### src/rtl/reorder_buffer.sv
// rtl/reorder_buffer.sv - 16-entry circular reorder buffer: tag allocation, CDB capture, in-order commit
module reorder_buffer #(
    parameter int          DEPTH       = 16,
    parameter int          DATA_W      = 32,
    parameter logic [5:0]  INVALID_TAG = 6'b010000
) (
    input  logic              clk,
    input  logic              rst,
    input  logic              flush,
    input  logic              allocValid,
    input  logic [4:0]        allocDestReg,
    output logic              allocReady,
    output logic [5:0]        allocTag,
    input  logic              cdbValid,
    input  logic [5:0]        cdbTag,
    input  logic [DATA_W-1:0] cdbData,
    input  logic [5:0]        readTag,
    output logic              readReady,
    output logic [DATA_W-1:0] readData,
    output logic              commitValid,
    output logic [4:0]        commitReg,
    output logic [5:0]        commitTag,
    output logic [DATA_W-1:0] commitData,
    output logic [4:0]        count
);

    logic [DEPTH-1:0]  busy_q;
    logic [DEPTH-1:0]  done_q;
    logic [4:0]        dest_q [DEPTH];
    logic [DATA_W-1:0] data_q [DEPTH];
    logic [3:0]        head_q;
    logic [3:0]        tail_q;
    logic [4:0]        count_q;
    logic [4:0]        count_d;

    logic              commit_valid_q;
    logic [4:0]        commit_reg_q;
    logic [5:0]        commit_tag_q;
    logic [DATA_W-1:0] commit_data_q;

    logic              alloc_fire;
    logic              commit_fire;
    logic              cdb_hit;
    logic [3:0]        cdb_idx;
    logic [3:0]        read_idx;

    assign cdb_idx  = cdbTag[3:0];
    assign read_idx = readTag[3:0];

    // Tags 16..63 alias onto low entries by index, so the upper bits must gate every lookup.
    assign allocReady  = (count_q != 5'd16);
    assign allocTag    = allocReady ? {2'b00, tail_q} : INVALID_TAG;
    assign readReady   = (readTag[5:4] == 2'b00) && busy_q[read_idx] && done_q[read_idx];
    assign readData    = readReady ? data_q[read_idx] : '0;

    assign alloc_fire  = allocValid && allocReady;
    assign commit_fire = busy_q[head_q] && done_q[head_q];
    assign cdb_hit     = cdbValid && (cdbTag[5:4] == 2'b00) && busy_q[cdb_idx];
    assign count_d     = count_q + {4'd0, alloc_fire} - {4'd0, commit_fire};

    assign commitValid = commit_valid_q;
    assign commitReg   = commit_reg_q;
    assign commitTag   = commit_tag_q;
    assign commitData  = commit_data_q;
    assign count       = count_q;

    always_ff @(posedge clk) begin
        if (rst) begin
            busy_q         <= '0;
            done_q         <= '0;
            head_q         <= '0;
            tail_q         <= '0;
            count_q        <= '0;
            commit_valid_q <= 1'b0;
            commit_reg_q   <= '0;
            commit_tag_q   <= INVALID_TAG;
            commit_data_q  <= '0;
        end else if (flush) begin
            busy_q         <= '0;
            done_q         <= '0;
            head_q         <= '0;
            tail_q         <= '0;
            count_q        <= '0;
            commit_valid_q <= 1'b0;
        end else begin
            commit_valid_q <= commit_fire;
            if (cdb_hit) begin
                done_q[cdb_idx] <= 1'b1;
                data_q[cdb_idx] <= cdbData;
            end
            // Commit reads pre-edge state, so a CDB write this edge only shows up next edge.
            if (commit_fire) begin
                commit_reg_q   <= dest_q[head_q];
                commit_tag_q   <= {2'b00, head_q};
                commit_data_q  <= data_q[head_q];
                busy_q[head_q] <= 1'b0;
                done_q[head_q] <= 1'b0;
                head_q         <= head_q + 4'd1;
            end
            if (alloc_fire) begin
                busy_q[tail_q] <= 1'b1;
                done_q[tail_q] <= 1'b0;
                dest_q[tail_q] <= allocDestReg;
                tail_q         <= tail_q + 4'd1;
            end
            count_q <= count_d;
        end
    end

endmodule
### config.mk
export PLATFORM = ihp-sg13g2
export DESIGN_NAME = reorder_buffer
export DESIGN_NICKNAME = d
export VERILOG_FILES = /design/src/rtl/reorder_buffer.sv
export SDC_FILE = /design/constraint.sdc
export NUM_CORES = 1
export LEC_CHECK = 0
export CAP_MARGIN = 5
export CORE_UTILIZATION = 40
export CTS_CLUSTER_SIZE = 4
export DETAILED_ROUTE_END_ITERATION = 6
export DONT_BUFFER_PORTS = 1
export HOLD_SLACK_MARGIN = 0.08
export PLACE_DENSITY = 0.52
export SYNTH_ARGS = -nofsm -noshare
export SYNTH_HDL_FRONTEND = slang
export SYNTH_SLANG_ARGS = --single-unit
### constraint.sdc
create_clock -name clk -period 1.95 [get_ports clk]
set_input_delay 0.39 -clock clk [delete_from_list [all_inputs] [get_ports clk]]
set_output_delay 0.39 -clock clk [all_outputs]
set_load 0.05 [all_outputs]
* Yosys cells after proc, flatten, opt, wreduce, memory -nomap -nowiden
Memories as Yosys holds them, arrays and structs flattened. A register that Yosys moved wholly into a read port is not among the register bits. Cells that the tools add are included.
Storage, ports and cells: logic and storage cells 79, memory bits (writable) 592, input port bits 54, memories kept 2, register bits 51
Memory list:
- data_q | depth 16, width 32, read ports 2, clocked after Yosys merged registers in 1, wr ports 1, RTL line 30 | logic [DATA_W-1:0] data_q [DEPTH];
- dest_q | depth 16, width 5, read ports 1, clocked after Yosys merged registers in 1, wr ports 1, RTL line 29 | logic [4:0] dest_q [DEPTH];
Operators by class: equal/unequal tests 1, bitwise logic cells 8, order comparisons 7, add/subtract/negate cells 4, mux-type cells 37, reduce and logical (&&, ||, !) cells 13
Operators with widths (count):
- 16-bit two-way mux | 11
- 16-bit AND | 3
- 32-bit two-way mux | 1
- 16-bit inverter | 2
- 16-bit bitwise OR | 2
- 1-bit binary-select mux with 4-bit select | 5
- 4-bit by 5-bit < comparator with 1-bit output (second input constant) | 4
- 1-bit two-way mux | 16
- 1-bit demux with 4-bit select | 3
- 4-bit by 1-bit >= comparator with 1-bit output (second input constant) | 3
- 1-bit logical AND | 9
- 4-bit by 1-bit adder with 4-bit output (second input constant) | 2
- 5-bit by 1-bit adder with 5-bit output | 1
- 5-bit two-way mux | 1
- 5-bit inequality test (second input constant) | 1
- 5-bit by 1-bit subtractor with 5-bit output | 1
- 2-bit zero test | 2
- 2-bit AND reduction | 1
- 2-bit OR reduction | 1
- 1-bit inverter | 1

* Depth between registers and ports, before layout
Gate-level depths: netlist (run 1).
depth in word-level cells 14, gate-level depth with buffers 11, gate-level depth less buffers 5

* Worst setup path after synthesis (run 1)
OpenSTA, ideal clock, no wires.
path type input-to-output, start point in readTag[0], end point out readData[22], arrival time 1.734 ns, stages on the path 7, path slack -0.174 ns, buffers on the path 3, cells stage by stage buf_2 mux4_1 mux2_1 mux2_1 buf_2 buf_1 nor3_1
Between the ends: cells in the longest elaborated chain, start to end 5, elaborated cells between the ends (all ways) 8, classes of those cells mux: 5; reduce/logical: 2; memory: 1
Ends and longest elaborated chain:
- start, declared | RTL line 17 | input logic [5:0] readTag,
- 1-bit binary-select mux with 4-bit select | RTL line 53 | assign readReady = (readTag[5:4] == 2'b00) && busy_q[read_idx] && done_q[read_idx];
- 1-bit two-way mux (implied by the code) | RTL line 53
- 1-bit logical AND (2 in a row) | RTL line 53
- 32-bit two-way mux (*) | RTL line 54 | assign readData = readReady ? data_q[read_idx] : '0;
- end, declared | RTL line 19 | output logic [DATA_W-1:0] readData,
Mark *: on every way between the ends. The rest lies on a longest branch, timed or not. The select of a mux whose other input is x is not followed.

* Final worst setup path (run 1)
start point reg busy_q[2], end point out readData[3]
Between the ends: cells in the longest elaborated chain, start to end 5
Ends and longest elaborated chain:
- start, declared | RTL line 27 | logic [DEPTH-1:0] busy_q;
- start signal, assigned | RTL line 69 | busy_q <= '0;
- start signal, assigned | RTL line 79 | busy_q <= '0;
- start signal, assigned by index | RTL line 96 | busy_q[head_q] <= 1'b0;
- 1-bit binary-select mux with 4-bit select | RTL line 53
- 1-bit two-way mux (implied by the code) | RTL line 53
- 1-bit logical AND (2 in a row) | RTL line 53
- 32-bit two-way mux | RTL line 54
No other way between the ends. The select of a mux whose other input is x is not followed.

==> qor_table.md, run 1 <==
| Result | Reported |
|:---|:---|
| Pins over their fanout limit | 1 |
| Layout net count | 3446 |
| Count of buffering cells on the critical path with inverters included | 3 |
| Number of vias per cell | 6.479 |
| Post-layout worst setup margin | -0.2181 ns |
| Minimum clock period after layout | 2.168 ns |
| Slowest library cell on the worst path | sg13g2_mux2_2 |
| Clock latency of the later-clocked register in the worst-skew pair | 0.41 ns |
| Gr ovfl total | 0 |
| Reg clk slew, reported paths | 0.02 ns |
| TritonRoute pass-1 iters | 5 |
| Delay of the slowest critical-path stage | 0.24 ns |
| Library cell with the largest summed area after synthesis | sg13g2_dfrbpq_1 |
| Number of buffers on the longest clock path | 4 |
| Peak supply drop | 10.96 mV |
| Routed Wire Length | 146.8 mm |
| Number of global-route vias before repair | 23893 |
| Initial antenna violation count | 0 |
| First-pass GRT wire length | 207.2 mm |
| Global placer's final weighted congestion | 0.4702 |
| Final clock period utilization by the worst path | 111.2% |
| Fraction of layout cells with a size suffix above 1 | 14.79% |
| Well-tap cell count | 0 |
| Yosys warning total | 1 |
| Total routed wire length on the Metal2 layer | 75.69 mm |
| Maximum number of pins on one net before global-route repair | 132 |
| Overall die area | 194500 µm² |
| Max-cap viol count | 0 |
| Gr usage total | 9.451% |
| TritonCTS clock tree | done |
| Setup slack, reg-to-reg | 0.05 ns |
| Sequential fraction of the synthesis area | 50.51% |
| Max Clock Freq | 0.4612 GHz |
| Die span in y | 441.1 µm |
| Violations in the final reports | max-fanout violations, negative setup slack |
| Crit-path most repeated cell | sg13g2_buf_8 |
| Final routed wire length divided by cell count | 43.19 µm |
| Overall power consumption | 0.04310 W |
| WP data required | 1.56 ns |
| Headroom to the max-slew limit | 72.36% |
| Number of sinks handled by clock tree synthesis | 680 |
| Number of diodes | 0 |
| Crit path kind | flip-flop to output port |
| Antenna viol nets, final | 0 |
| Skew final | 0.01109 ns |
| Power spent charging and discharging nets | 0.006537 W |
| Total I/O pin count | 143 |
| Placeable core region | 164000 µm² |
| Fraction of synthesized cell area in xor and xnor cells | 0.1761% |
| Initial core utilization | 40.21% |
| Top-area cell type share of the netlist area | 50.51% |
| Data arrival, critical path | 1.78 ns |
| Area of the mapped netlist | 65960 µm² |
| Average size of a mapped cell | 27.52 µm² |
| DPL Wire Length | 97.07 mm |
| Crit path max fanout | 4 |
| Result of the run | complete, but fails checks |
| Number of distinct library cells after synthesis | 34 |
| Number of input and output port buffers inserted | 0 |
| Number of remaining DRC errors | 0 |
| Crit path cell chain | nand2_1 -> mux4_1 -> mux2_1 -> mux2_2 -> buf_16 -> buf_8 -> nor3_2 -> buf_8 |
| Crit. End Element | output port |
| Area share of and/or/nand/nor cells after synthesis | 4.099% |
| Seq cells post-synth | 680 |
| Largest family of logic cells by synthesized area | multiplexers |
| Classification of the worst-slack hold path | input pin to flip-flop |
| CTS HTree Levels | 5 |
| Switching share of power | 15.17% |
| Family with the most delay on the worst path | multiplexers |
| Unrepaired setup endpoints after global routing | true |
| Cells taking the most area after synthesis | sg13g2_dfrbpq_1 51%, sg13g2_mux4_1 21%, sg13g2_mux2_1 17% |
| Metal4 Routed Length | 1.328 mm |
| Main flop type after synthesis | sg13g2_dfrbpq_1 |
| Hold Violations, Final | 0 |
| Slew at the pin with the worst max-slew slack | 0.6929 ns |
| Clk network pwr share | 53.6% |
| CP startpoint kind | flip-flop |
| Logic pwr share | 2.2% |
| Post-Synthesis Cells | 2397 |
| Internal portion of total power | 0.03656 W |
| Final core utilization | 50.53% |
| Core Rows | 107 |
| Portion of total power attributed to sequential cells | 44.2% |
| Synthesized-area fraction occupied by ao, oa, aoi and oai cells | 1.796% |
| Max Used Layer | Metal5 |
| Library cell used as clock root buffer | sg13g2_buf_16 |
| Width of the die | 441.1 µm |
| Leak Pwr | 5759 nW |
| Number of setup violations in the final report | 33 |
| Layout-stage area growth over the synthesis result | 25.69% |
| Total via count in the routed design | 22028 |
| Clock buffer count from CTS | 219 |
| Routed length on Metal3 | 69.81 mm |
| Ranking of synthesized cells by instance count | 680 x sg13g2_dfrbpq_1, 603 x sg13g2_mux2_1, 361 x sg13g2_mux4_1 |
| Most numerous cell in the Yosys netlist | sg13g2_dfrbpq_1 |
| Power density relative to cell area | 519.9 nW/µm² |
| Mux contribution to synthesized area | 37.44% |
| Count of pins over their slew limit | 0 |
| Iter 0 DRT Violations | 996 |
[flip-flops by register name, indices dropped and copies added (netlist names)]
| register | count |
|---|---|
| commitTag | 5 |
| busy_q | 16 |
| count | 5 |
| dest_q | 80 |
| done_q | 16 |
| head_q | 4 |
| commitData | 32 |
| commitReg | 5 |
| data_q | 512 |
| tail_q | 4 |
| commitValid | 1 |
[path summary, 6_finish.rpt]
check	endpoint	startpoint	cells after the start
hold reg to reg	done_q[13]$_SDFF_PP0_	done_q[13]$_SDFF_PP0_	2
hold / removal	commitData[13]$_SDFFE_PP0P_	rst	1
setup reg to reg	data_q[1][25]$_DFFE_PP_	busy_q[0]$_SDFF_PP0_	8
setup / recovery	readData[3]	busy_q[2]$_SDFF_PP0_	8
[routing by layer]
metal   up-vias  global-route usage [%]
Metal1    11266                       -
Metal2    10540                   21.93
Metal3      219                   16.29
Metal4        3                 0.04276
Metal5        -                       0
[final cells by class]
| class | count | area (µm²) |
|---|---|---|
| fill | 8508 | 81150 |
| sequential | 680 | 33310 |
| multi-input combinational | 1364 | 28950 |
| clock buffer | 229 | 10390 |
| timing repair buffer | 406 | 5080 |
| tie | 682 | 4950 |
| inverter | 39 | 225.0 |
[power groups by stage]
stage / clock (W) / combinational, W / sequential [W]
detailed placement: 0 / 0.000728 / 0.0192
global placement: 0 / 0.000720 / 0.0192
finish: 0.0231 / 0.000938 / 0.0190
global route: 0.0239 / 0.00106 / 0.0190
CTS: 0.0232 / 0.000903 / 0.0190
floorplan: 0 / 0.000842 / 0.0192
[repair_timing]
| action | CTS | global route |
|---|---|---|
| setup buffers | 3 | 5 |
| endpoints found under the setup margin | 59 | 40 |
| resized for setup | 47 | 17 |
| pin swaps | 29 | 9 |
| cloned | 0 | 0 |
| endpoints found under the hold margin | 491 | 16 |
| hold buffers | 50 | 11 |
[cell usage in the layout, fill, tap and decap left out, types with 28 or more instances in the layout]
master	instances
sg13g2_buf_1	197
sg13g2_a21oi_2	41
sg13g2_dfrbpq_1	680
sg13g2_nand2_2	39
sg13g2_tiehi	680
sg13g2_nor3_2	34
sg13g2_nand2b_1	47
sg13g2_mux2_1	602
sg13g2_inv_1	32
sg13g2_mux4_1	361
sg13g2_a21oi_1	28
sg13g2_buf_8	60
sg13g2_buf_16	238
sg13g2_and2_1	40
sg13g2_nand2_1	39
sg13g2_dlygate4sd3_1	61
sg13g2_buf_2	58
[worst reg2reg max path: cells and delay by family (launching register included)]
kind                   cells  stage delay [ns]
buffers and inverters      3             0.49
muxes                      2             0.34
DFF                        1             0.18
and+or+nand+nor            3             0.76
[kinds of logic after synthesis]
group	after synthesis
AO/OA/AOI/OAI	98
other	2
buffers and inverters	351
XOR/XNOR	8
multiplexers	964
flip-flops	680
AND/OR/NAND/NOR	294
[metrics by stage]
stage          cells  hold WS [ns]  setup slack, ns  TNS (ns)  instance area, µm²
6_report        3400       0.07263          -0.2181    -5.699               82900
2_1_floorplan   3077        0.2764          -0.1742    -2.840               70990
3_5_place_dp    3040        0.2997          -0.6356    -32.65               70440
3_3_place_gp    3040        0.3010          -0.6190    -32.21               70440
4_1_cts         3322       0.08399          -0.4641    -14.26               82060
5_1_grt         3400       0.09804          -0.5012    -14.62               82900
No activity file was read; power rests on OpenSTA's default activity.
==> run 2, diff against run 1 <==
--- a/config.mk
+++ b/config.mk
@@ -6,12 +6,15 @@
 export NUM_CORES = 1
 export LEC_CHECK = 0
 export CAP_MARGIN = 5
+export CELL_PAD_IN_SITES_DETAIL_PLACEMENT = 1
+export CELL_PAD_IN_SITES_GLOBAL_PLACEMENT = 2
 export CORE_UTILIZATION = 40
 export CTS_CLUSTER_SIZE = 4
 export DETAILED_ROUTE_END_ITERATION = 6
 export DONT_BUFFER_PORTS = 1
 export HOLD_SLACK_MARGIN = 0.08
-export PLACE_DENSITY = 0.52
+export PLACE_DENSITY = 0.65
+export RECOVER_POWER = 50
 export SYNTH_ARGS = -nofsm -noshare
 export SYNTH_HDL_FRONTEND = slang
 export SYNTH_SLANG_ARGS = --single-unit
==> run 2 against run 1 <==
- global-route usage grew 0.53 points
- register-to-register slack gained 0.02 ns
- die area is the same
- via count grew 1.7%
- clock power is essentially flat
- clock skew grew 0.0058 ns
- flip-flop and latch count is the same
- the flow still finishes with violations (max-fanout violations, negative setup slack)
- highest routed layer unchanged
- wire length grew 4.7%
==> qor_table.md, run 2 (synthesis gave the netlist of run 1 again) <==
| Result | Reported | vs previous |
|:---|:---|:---|
| Number of buffers on the longest clock path | 4 | unchanged |
| Top register by number of flip-flops | data_q |  |
| Number of flip-flops in the largest register | 512 | unchanged |
| Data arrival, critical path | 1.72 ns | -0.06 ns |
| Width of the die | 441.1 µm | unchanged |
| Layout net count | 3469 | +0.67% |
| Max-cap viol count | 0 | unchanged |
| Worst Setup EP | readData[11] |  |
| Core Rows | 107 | unchanged |
| Max Clock Freq | 0.4750 GHz | +3.0% |
| Power density relative to cell area | 522.3 nW/µm² | +0.45% |
| Number of vias per cell | 6.543 | +0.98% |
| Number of input and output port buffers inserted | 0 | unchanged |
| Crit-path most repeated cell | sg13g2_buf_8 |  |
| Routed Wire Length | 153.8 mm | +4.7% |
| Family with the most delay on the worst path | multiplexers |  |
| Non-filler cells in the finished layout | 3423 | +0.68% |
| DPL Wire Length | 104.1 mm | +7.3% |
| Routed length on Metal3 | 70.10 mm | +0.42% |
| Clock buffer count from CTS | 219 | unchanged |
| Worst Setup SP | done_q[2]$_SDFF_PP0_ |  |
| Post-layout worst setup margin | -0.1553 ns | +0.06277 ns |
| Number of remaining DRC errors | 0 | unchanged |
| Antenna viol nets, final | 0 | unchanged |
| Number of setup violations in the final report | 33 | unchanged |
| WP data required | 1.56 ns | about the same |
| Total routed wire length on the Metal2 layer | 81.48 mm | +7.7% |
| Unrepaired setup endpoints after global routing | true |  |
| Delay of the slowest critical-path stage | 0.25 ns | about the same |
| CP startpoint kind | flip-flop |  |
| Initial antenna violation count | 2 | +2 |
| TritonRoute pass-1 iters | 4 | -1 |
| Headroom to the max-slew limit | 75.45% | +3.1 points |
| Count of buffering cells on the critical path with inverters included | 3 | unchanged |
| Crit path max fanout | 8 | +4 |
| Depth of the worst register-to-register path | 8 | unchanged |
| Well-tap cell count | 0 | unchanged |
| Most common library cell in the layout ignoring fill and taps | sg13g2_tiehi |  |
| Slowest library cell on the worst path | sg13g2_mux4_1 |  |
| CTS HTree Levels | 5 | unchanged |
| Metal4 Routed Length | 2.050 mm | +54% |
| Area used by sequential logic in the layout | 33320 µm² | about the same |
| Setup slack at placement | -0.4165 ns | +0.2191 ns |
| Count of filler cells inserted in the layout | 9355 | +10% |
| Initial core utilization | 40.21% | unchanged |
| Worst hold slack after final layout | 0.06714 ns | -0.005490 ns |
| Number of diodes | 0 | unchanged |
| Library cell used as clock root buffer | sg13g2_buf_16 |  |
| Placeable core region | 164000 µm² | unchanged |
| R2R Path Start | head_q[1]$_SDFFE_PP0P_ |  |
| Final routed wire length divided by cell count | 44.92 µm | +4.0% |
| Overall power consumption | 0.04314 W | about the same |
| Final clock period utilization by the worst path | 108.0% | -3.2 points |
| Pins over their fanout limit | 1 | unchanged |
| Crit. End Element | output port |  |
| Crit path cell chain | nand2_1 -> mux4_1 -> mux2_1 -> mux2_2 -> buf_8 -> buf_16 -> nor3_2 -> buf_8 |  |
| Leak Pwr | 5522 nW | -4.1% |
| Hold Violations, Final | 0 | unchanged |
| Iter 0 DRT Violations | 1065 | +6.9% |
| Number of sinks handled by clock tree synthesis | 680 | unchanged |
| DP Cell Count | 3069 | +0.95% |
| Violations in the final reports | max-fanout violations, negative setup slack |  |
| Total via count in the routed design | 22395 | +1.7% |
| Die span in y | 441.1 µm | unchanged |
| First-pass GRT wire length | 218.0 mm | +5.2% |
| Total I/O pin count | 143 | unchanged |
| Layout-stage area growth over the synthesis result | 25.23% |  |
| Clock latency of the later-clocked register in the worst-skew pair | 0.42 ns | about the same |
| Number of global-route vias before repair | 24770 | +3.7% |
| Minimum clock period after layout | 2.105 ns | -0.06277 ns |
| Total stage count of the critical path | 8 | unchanged |
| Gr ovfl total | 0 | unchanged |
| Global placer's final weighted congestion | 0.4614 | -1.9% |
| Highest-count cells in the layout ignoring fill and taps | 680 x sg13g2_tiehi, 675 x sg13g2_dfrbpq_1, 602 x sg13g2_mux2_1 |  |
| Count of pins over their slew limit | 0 | unchanged |
| TritonCTS clock tree | done |  |
| Crit path kind | flip-flop to output port |  |
| Skew final | 0.01688 ns | +0.005792 ns |
| Overall die area | 194500 µm² | unchanged |
| Gr usage total | 9.979% | +0.53 points |
| Fraction of layout cells with a size suffix above 1 | 14.84% | +0.047 points |
| Slew at the pin with the worst max-slew slack | 0.6155 ns | -0.07742 ns |
| Maximum number of pins on one net before global-route repair | 132 | unchanged |
| Critical register-to-register path endpoint | busy_q[5]$_SDFF_PP0_ |  |
| Setup slack, reg-to-reg | 0.07 ns | +0.02 ns |
| Combined area of the multi-input logic cells | 28890 µm² | -0.18% |
| Reg clk slew, reported paths | 0.02 ns | about the same |
| Result of the run | complete, but fails checks |  |
| Classification of the worst-slack hold path | input pin to flip-flop |  |
| Peak supply drop | 15.66 mV | +43% |
-- run 2: cell count changes in the layout (fill, tap and decap cells not counted), moves of 5 or more --
| cell | delta |
|---|---|
| sg13g2_dfrbpq_1 | -5 |
| sg13g2_dfrbpq_2 | +5 |
| sg13g2_inv_1 | -15 |
| sg13g2_inv_2 | +15 |
| sg13g2_nor3_2 | -6 |
| sg13g2_nor3_1 | +6 |
| sg13g2_buf_4 | +11 |
| sg13g2_buf_1 | +43 |
| sg13g2_buf_8 | -14 |
| sg13g2_buf_16 | -5 |
| sg13g2_dlygate4sd3_1 | -13 |
-- run 2: metrics by stage --
stage	TNS (ns)	utilization [%]	cell area, µm²
after floorplan	-2.840	-	70990
after detailed placement	-11.72	43.17	70810
after global placement	-8.230	43.17	70810
final	-3.696	50.35	82600
after CTS	-8.197	50.16	82290
after global routing	-24.46	50.35	82600
-- run 2: layout make-up --
| class | count | share of cell area [%] |
|---|---|---|
| flip-flops and latches | 680 | 40.34 |
| repair buffers | 429 | 5.801 |
| tie cells | 682 | 5.993 |
| inverters | 39 | 0.3053 |
| multi-input cells | 1364 | 34.98 |
| clock buffers | 229 | 12.58 |
-- run 2: repair_timing --
item | 4_1_cts | 5_1_grt
hold buffers | 47 | 1
pin swaps | 20 | 17
setup buffers | 1 | 0
resized for setup | 39 | 27
endpoints found under the setup margin | 66 | 88
hold endpoints to repair | 565 | 1
-- run 2: how the worst min path moves through the flow --
| stage | start | to | slack (ns) | cells after the start |
|---|---|---|---|---|
| 2_1_floorplan | done_q[2]$_SDFF_PP0_ | done_q[2]$_SDFF_PP0_ | 0.28 | 2 |
| 3_3_place_gp | done_q[3]$_SDFF_PP0_ | done_q[3]$_SDFF_PP0_ | 0.31 | 2 |
| 3_5_place_dp | done_q[15]$_SDFF_PP0_ | done_q[15]$_SDFF_PP0_ | 0.31 | 2 |
| 4_1_cts | cdbData[30] | data_q[7][30]$_DFFE_PP_ | 0.08 | 1 |
| 5_1_grt | rst | commitReg[1]$_SDFFE_PP0P_ | 0.08 | 1 |
| 6_report | rst | commitData[1]$_SDFFE_PP0P_ | 0.07 | 1 |
-- run 2: power by group --
| group | switching [W] | total (W) | internal (W) |
|---|---|---|---|
| sequential | 0.0000273 | 0.0190 | 0.0190 |
| clock | 0.00615 | 0.0232 | 0.0170 |
| combinational | 0.000409 | 0.000933 | 0.000524 |
| total | 0.00659 | 0.0431 | 0.0365 |
-- run 2: metal layers --
metal,GRT usage (%),vias to the layer above,share of wire (%)
Metal4,0.07055,16,1.3
Metal2,23.94,10841,53
Metal1,-,11309,-
Metal3,16.55,229,46
Metal5,0,-,0.078
==> run 3, diff against run 2 <==
==> constraint.sdc (replaced) <==
create_clock -name clk -period 2.6 [get_ports clk]
set_input_delay 0.26 -clock clk [delete_from_list [all_inputs] [get_ports clk]]
set_output_delay 0.26 -clock clk [all_outputs]
set_load 0.05 [all_outputs]
==> run 3 against run 2 <==
- largest power group unchanged
- power shrank 25%
- wire length grew 0.66%
- global-route usage is essentially flat
- the flow finishes with violations (max-fanout violations)
- critical endpoint is now readData[18]
==> qor_table.md, run 3 (synthesis gave the netlist of run 1 again) <==
| Result | Reported | vs previous |
|:---|:---|:---|
| Result of the run | complete, but fails checks |  |
| Violations in the final reports | max-fanout violations |  |
| Startpoint of the lowest-slack hold path | allocValid |  |
| Clock latency of the later-clocked register in the worst-skew pair | 0.42 ns | about the same |
| Top register by number of flip-flops | data_q |  |
| Library cell used as clock root buffer | sg13g2_buf_16 |  |
| Global placer's final weighted congestion | 0.4629 | +0.33% |
| Die span in y | 441.1 µm | unchanged |
| Portion of total power attributed to sequential cells | 44.2% | about the same |
| Number of remaining DRC errors | 0 | unchanged |
| CP startpoint kind | flip-flop |  |
| Number of diodes | 0 | unchanged |
| Hold Path Depth | 3 | +2 |
| Overall die area | 194500 µm² | unchanged |
| TritonCTS clock tree | done |  |
| DP Cell Count | 3027 | -1.4% |
| Width of the die | 441.1 µm | unchanged |
| Peak supply drop | 9.992 mV | -36% |
| Final Instance Area | 80950 µm² | -2.0% |
| Layout-stage area growth over the synthesis result | 22.72% |  |
| Number of input and output port buffers inserted | 0 | unchanged |
| Initial antenna violation count | 4 | +2 |
| Placeable core region | 164000 µm² | unchanged |
| Total via count in the routed design | 22283 | -0.50% |
| Number of vias per cell | 6.589 | +0.71% |
| Crit path max fanout | 8 | unchanged |
| Final setup TNS | 0 ns | +3.696 ns |
| Depth of the worst register-to-register path | 9 | +1 |
| Unrepaired setup endpoints after global routing | false |  |
| Highest-count cells in the layout ignoring fill and taps | 680 x sg13g2_dfrbpq_1, 680 x sg13g2_tiehi, 602 x sg13g2_mux2_1 |  |
| Layout net count | 3428 | -1.2% |
| Number of setup violations in the final report | 0 | -100% |
| Total I/O pin count | 143 | unchanged |
| Hold Violations, Final | 0 | unchanged |
| TritonRoute pass-1 iters | 5 | +1 |
| R2R Path Start | head_q[1]$_SDFFE_PP0P_ |  |
| Routed Wire Length | 154.8 mm | +0.66% |
| WP data required | 2.34 ns | +0.78 ns |
| Maximum number of pins on one net before global-route repair | 132 | unchanged |
| Final clock period utilization by the worst path | 89.40% |  |
| Placement-stage cell area | 69390 µm² | -2.0% |
| Switching share of power | 15.27% | about the same |
| Headroom to the max-slew limit | 73.15% | -2.3 points |
| Reg clk slew, reported paths | 0.02 ns | about the same |
| Core Rows | 107 | unchanged |
| Crit path kind | flip-flop to output port |  |
| Max-cap viol count | 0 | unchanged |
| Count of pins over their slew limit | 0 | unchanged |
| First-pass GRT wire length | 217.0 mm | -0.45% |
| Minimum clock period after layout | 2.324 ns |  |
| Non-filler cells in the finished layout | 3382 | -1.2% |
| Critical register-to-register path endpoint | commitData[16]$_SDFFE_PP0P_ |  |
| Classification of the worst-slack hold path | input pin to flip-flop |  |
| Fraction of layout cells with a size suffix above 1 | 11.12% | -3.7 points |
| Min-Delay Endpoint | count[3]$_SDFF_PP0_ |  |
| Final routed wire length divided by cell count | 45.76 µm | +1.9% |
| Number of flip-flops in the largest register | 512 | unchanged |
| Setup slack, reg-to-reg | 0.34 ns | +0.27 ns |
| Internal portion of total power | 0.02740 W | -25% |
| Number of global-route vias before repair | 24180 | -2.4% |
| Well-tap cell count | 0 | unchanged |
| Slew at the pin with the worst max-slew slack | 0.6731 ns | +0.05759 ns |
| Worst hold slack after final layout | 0.1664 ns | +0.09922 ns |
| Leak Pwr | 5581 nW | +1.1% |
| Iter 0 DRT Violations | 1070 | +0.47% |
| Clk network pwr share | 53.7% | about the same |
| Power spent charging and discharging nets | 0.004941 W | -25% |
| Antenna viol nets, final | 0 | unchanged |
| Data arrival, critical path | 2.06 ns | +0.34 ns |
| Skew final | 0.01911 ns | +0.002231 ns |
| Power density relative to cell area | 399.6 nW/µm² | -23% |
| Logic pwr share | 2.1% | about the same |
| Gr ovfl total | 0 | unchanged |
| Clock buffer count from CTS | 219 | unchanged |
| Crit. End Element | output port |  |
| Number of sinks handled by clock tree synthesis | 680 | unchanged |
| Max Clock Freq | 0.4302 GHz |  |
| Number of buffers on the longest clock path | 4 | unchanged |
| Initial core utilization | 40.21% | unchanged |
| Post CTS Setup Buffer Count | 0 | -1 |
| Gr usage total | 9.986% | about the same |
| Overall power consumption | 0.03235 W | -25% |
| Pins over their fanout limit | 1 | unchanged |
| CTS HTree Levels | 5 | unchanged |
| DPL Wire Length | 103.7 mm | -0.39% |
run 3: cell count changes in the layout (fill, tap and decap cells not counted), moves of 4 or more:
cell / before / now
sg13g2_dfrbpq_2: 5 / 0
sg13g2_buf_4: 32 / 15
sg13g2_buf_16: 233 / 229
sg13g2_nor3_2: 28 / 0
sg13g2_buf_1: 240 / 281
sg13g2_buf_8: 46 / 0
sg13g2_dlygate4sd3_1: 48 / 42
sg13g2_buf_2: 59 / 50
sg13g2_dfrbpq_1: 675 / 680
sg13g2_inv_2: 22 / 0
sg13g2_inv_1: 17 / 39
sg13g2_nor3_1: 15 / 43
run 3: layer usage:
metal	vias to the layer above	wire (µm)	GRT usage (%)
Metal1	11251	-	-
Metal5	-	66	0
Metal3	233	70600	16.52
Metal4	8	1548	0.02138
Metal2	10791	82560	24.06
run 3: worst max path at each step:
stage | from | end | slack (ns)
final | busy_q[1]$_SDFF_PP0_ | readData[18] | 0.28
after global routing | busy_q[1]$_SDFF_PP0_ | readData[6] | 0.05
after CTS | busy_q[1]$_SDFF_PP0_ | readData[6] | 0.15
after detailed placement | readTag[2] | readData[6] | 0.03
after global placement | readTag[2] | readData[6] | 0.08
after floorplan | readTag[0] | readData[22] | 0.74
run 3: through the flow:
| stage | setup WS, ns | util, % |
|---|---|---|
| after floorplan | 0.7358 | - |
| after global placement | 0.08058 | 42.30 |
| after detailed placement | 0.02964 | 42.30 |
| after CTS | 0.1455 | 49.05 |
| after global routing | 0.04989 | 49.34 |
| final | 0.2755 | 49.34 |
run 3: layout make-up:
| class | instances | area, µm² |
|---|---|---|
| Fill cell | 9482 | 83100 |
| Sequential cell | 680 | 33310 |
| Multi-Input combinational cell | 1364 | 28690 |
| Clock buffer | 229 | 10390 |
| Tie cell | 682 | 4950 |
| Timing Repair Buffer | 388 | 3397 |
| Inverter | 39 | 212.3 |
run 3: worst max-delay path, stage by stage, from the launching register on:
cell	delay (ns)
sg13g2_dfrbpq_1	0.22
sg13g2_nand2_1	0.08
sg13g2_mux4_1	0.24
sg13g2_mux2_1	0.14
sg13g2_mux2_2	0.30
sg13g2_buf_2	0.22
sg13g2_buf_1	0.11
sg13g2_nor3_1	0.15
sg13g2_buf_4	0.18
run 3: what timing repair did:
item,CTS,global route
endpoints found under the setup margin,1,0
hold buffers,42,0
endpoints found under the hold margin,642,0
resized for setup,1,0
run 3: power groups by stage:
stage	Combinational (W)	Sequential [W]	Clock, W
3_3_place_gp	0.000520	0.0144	0
2_1_floorplan	0.000631	0.0144	0
3_5_place_dp	0.000531	0.0144	0
4_1_cts	0.000667	0.0143	0.0175
6_report	0.000686	0.0143	0.0174
5_1_grt	0.000779	0.0143	0.0180
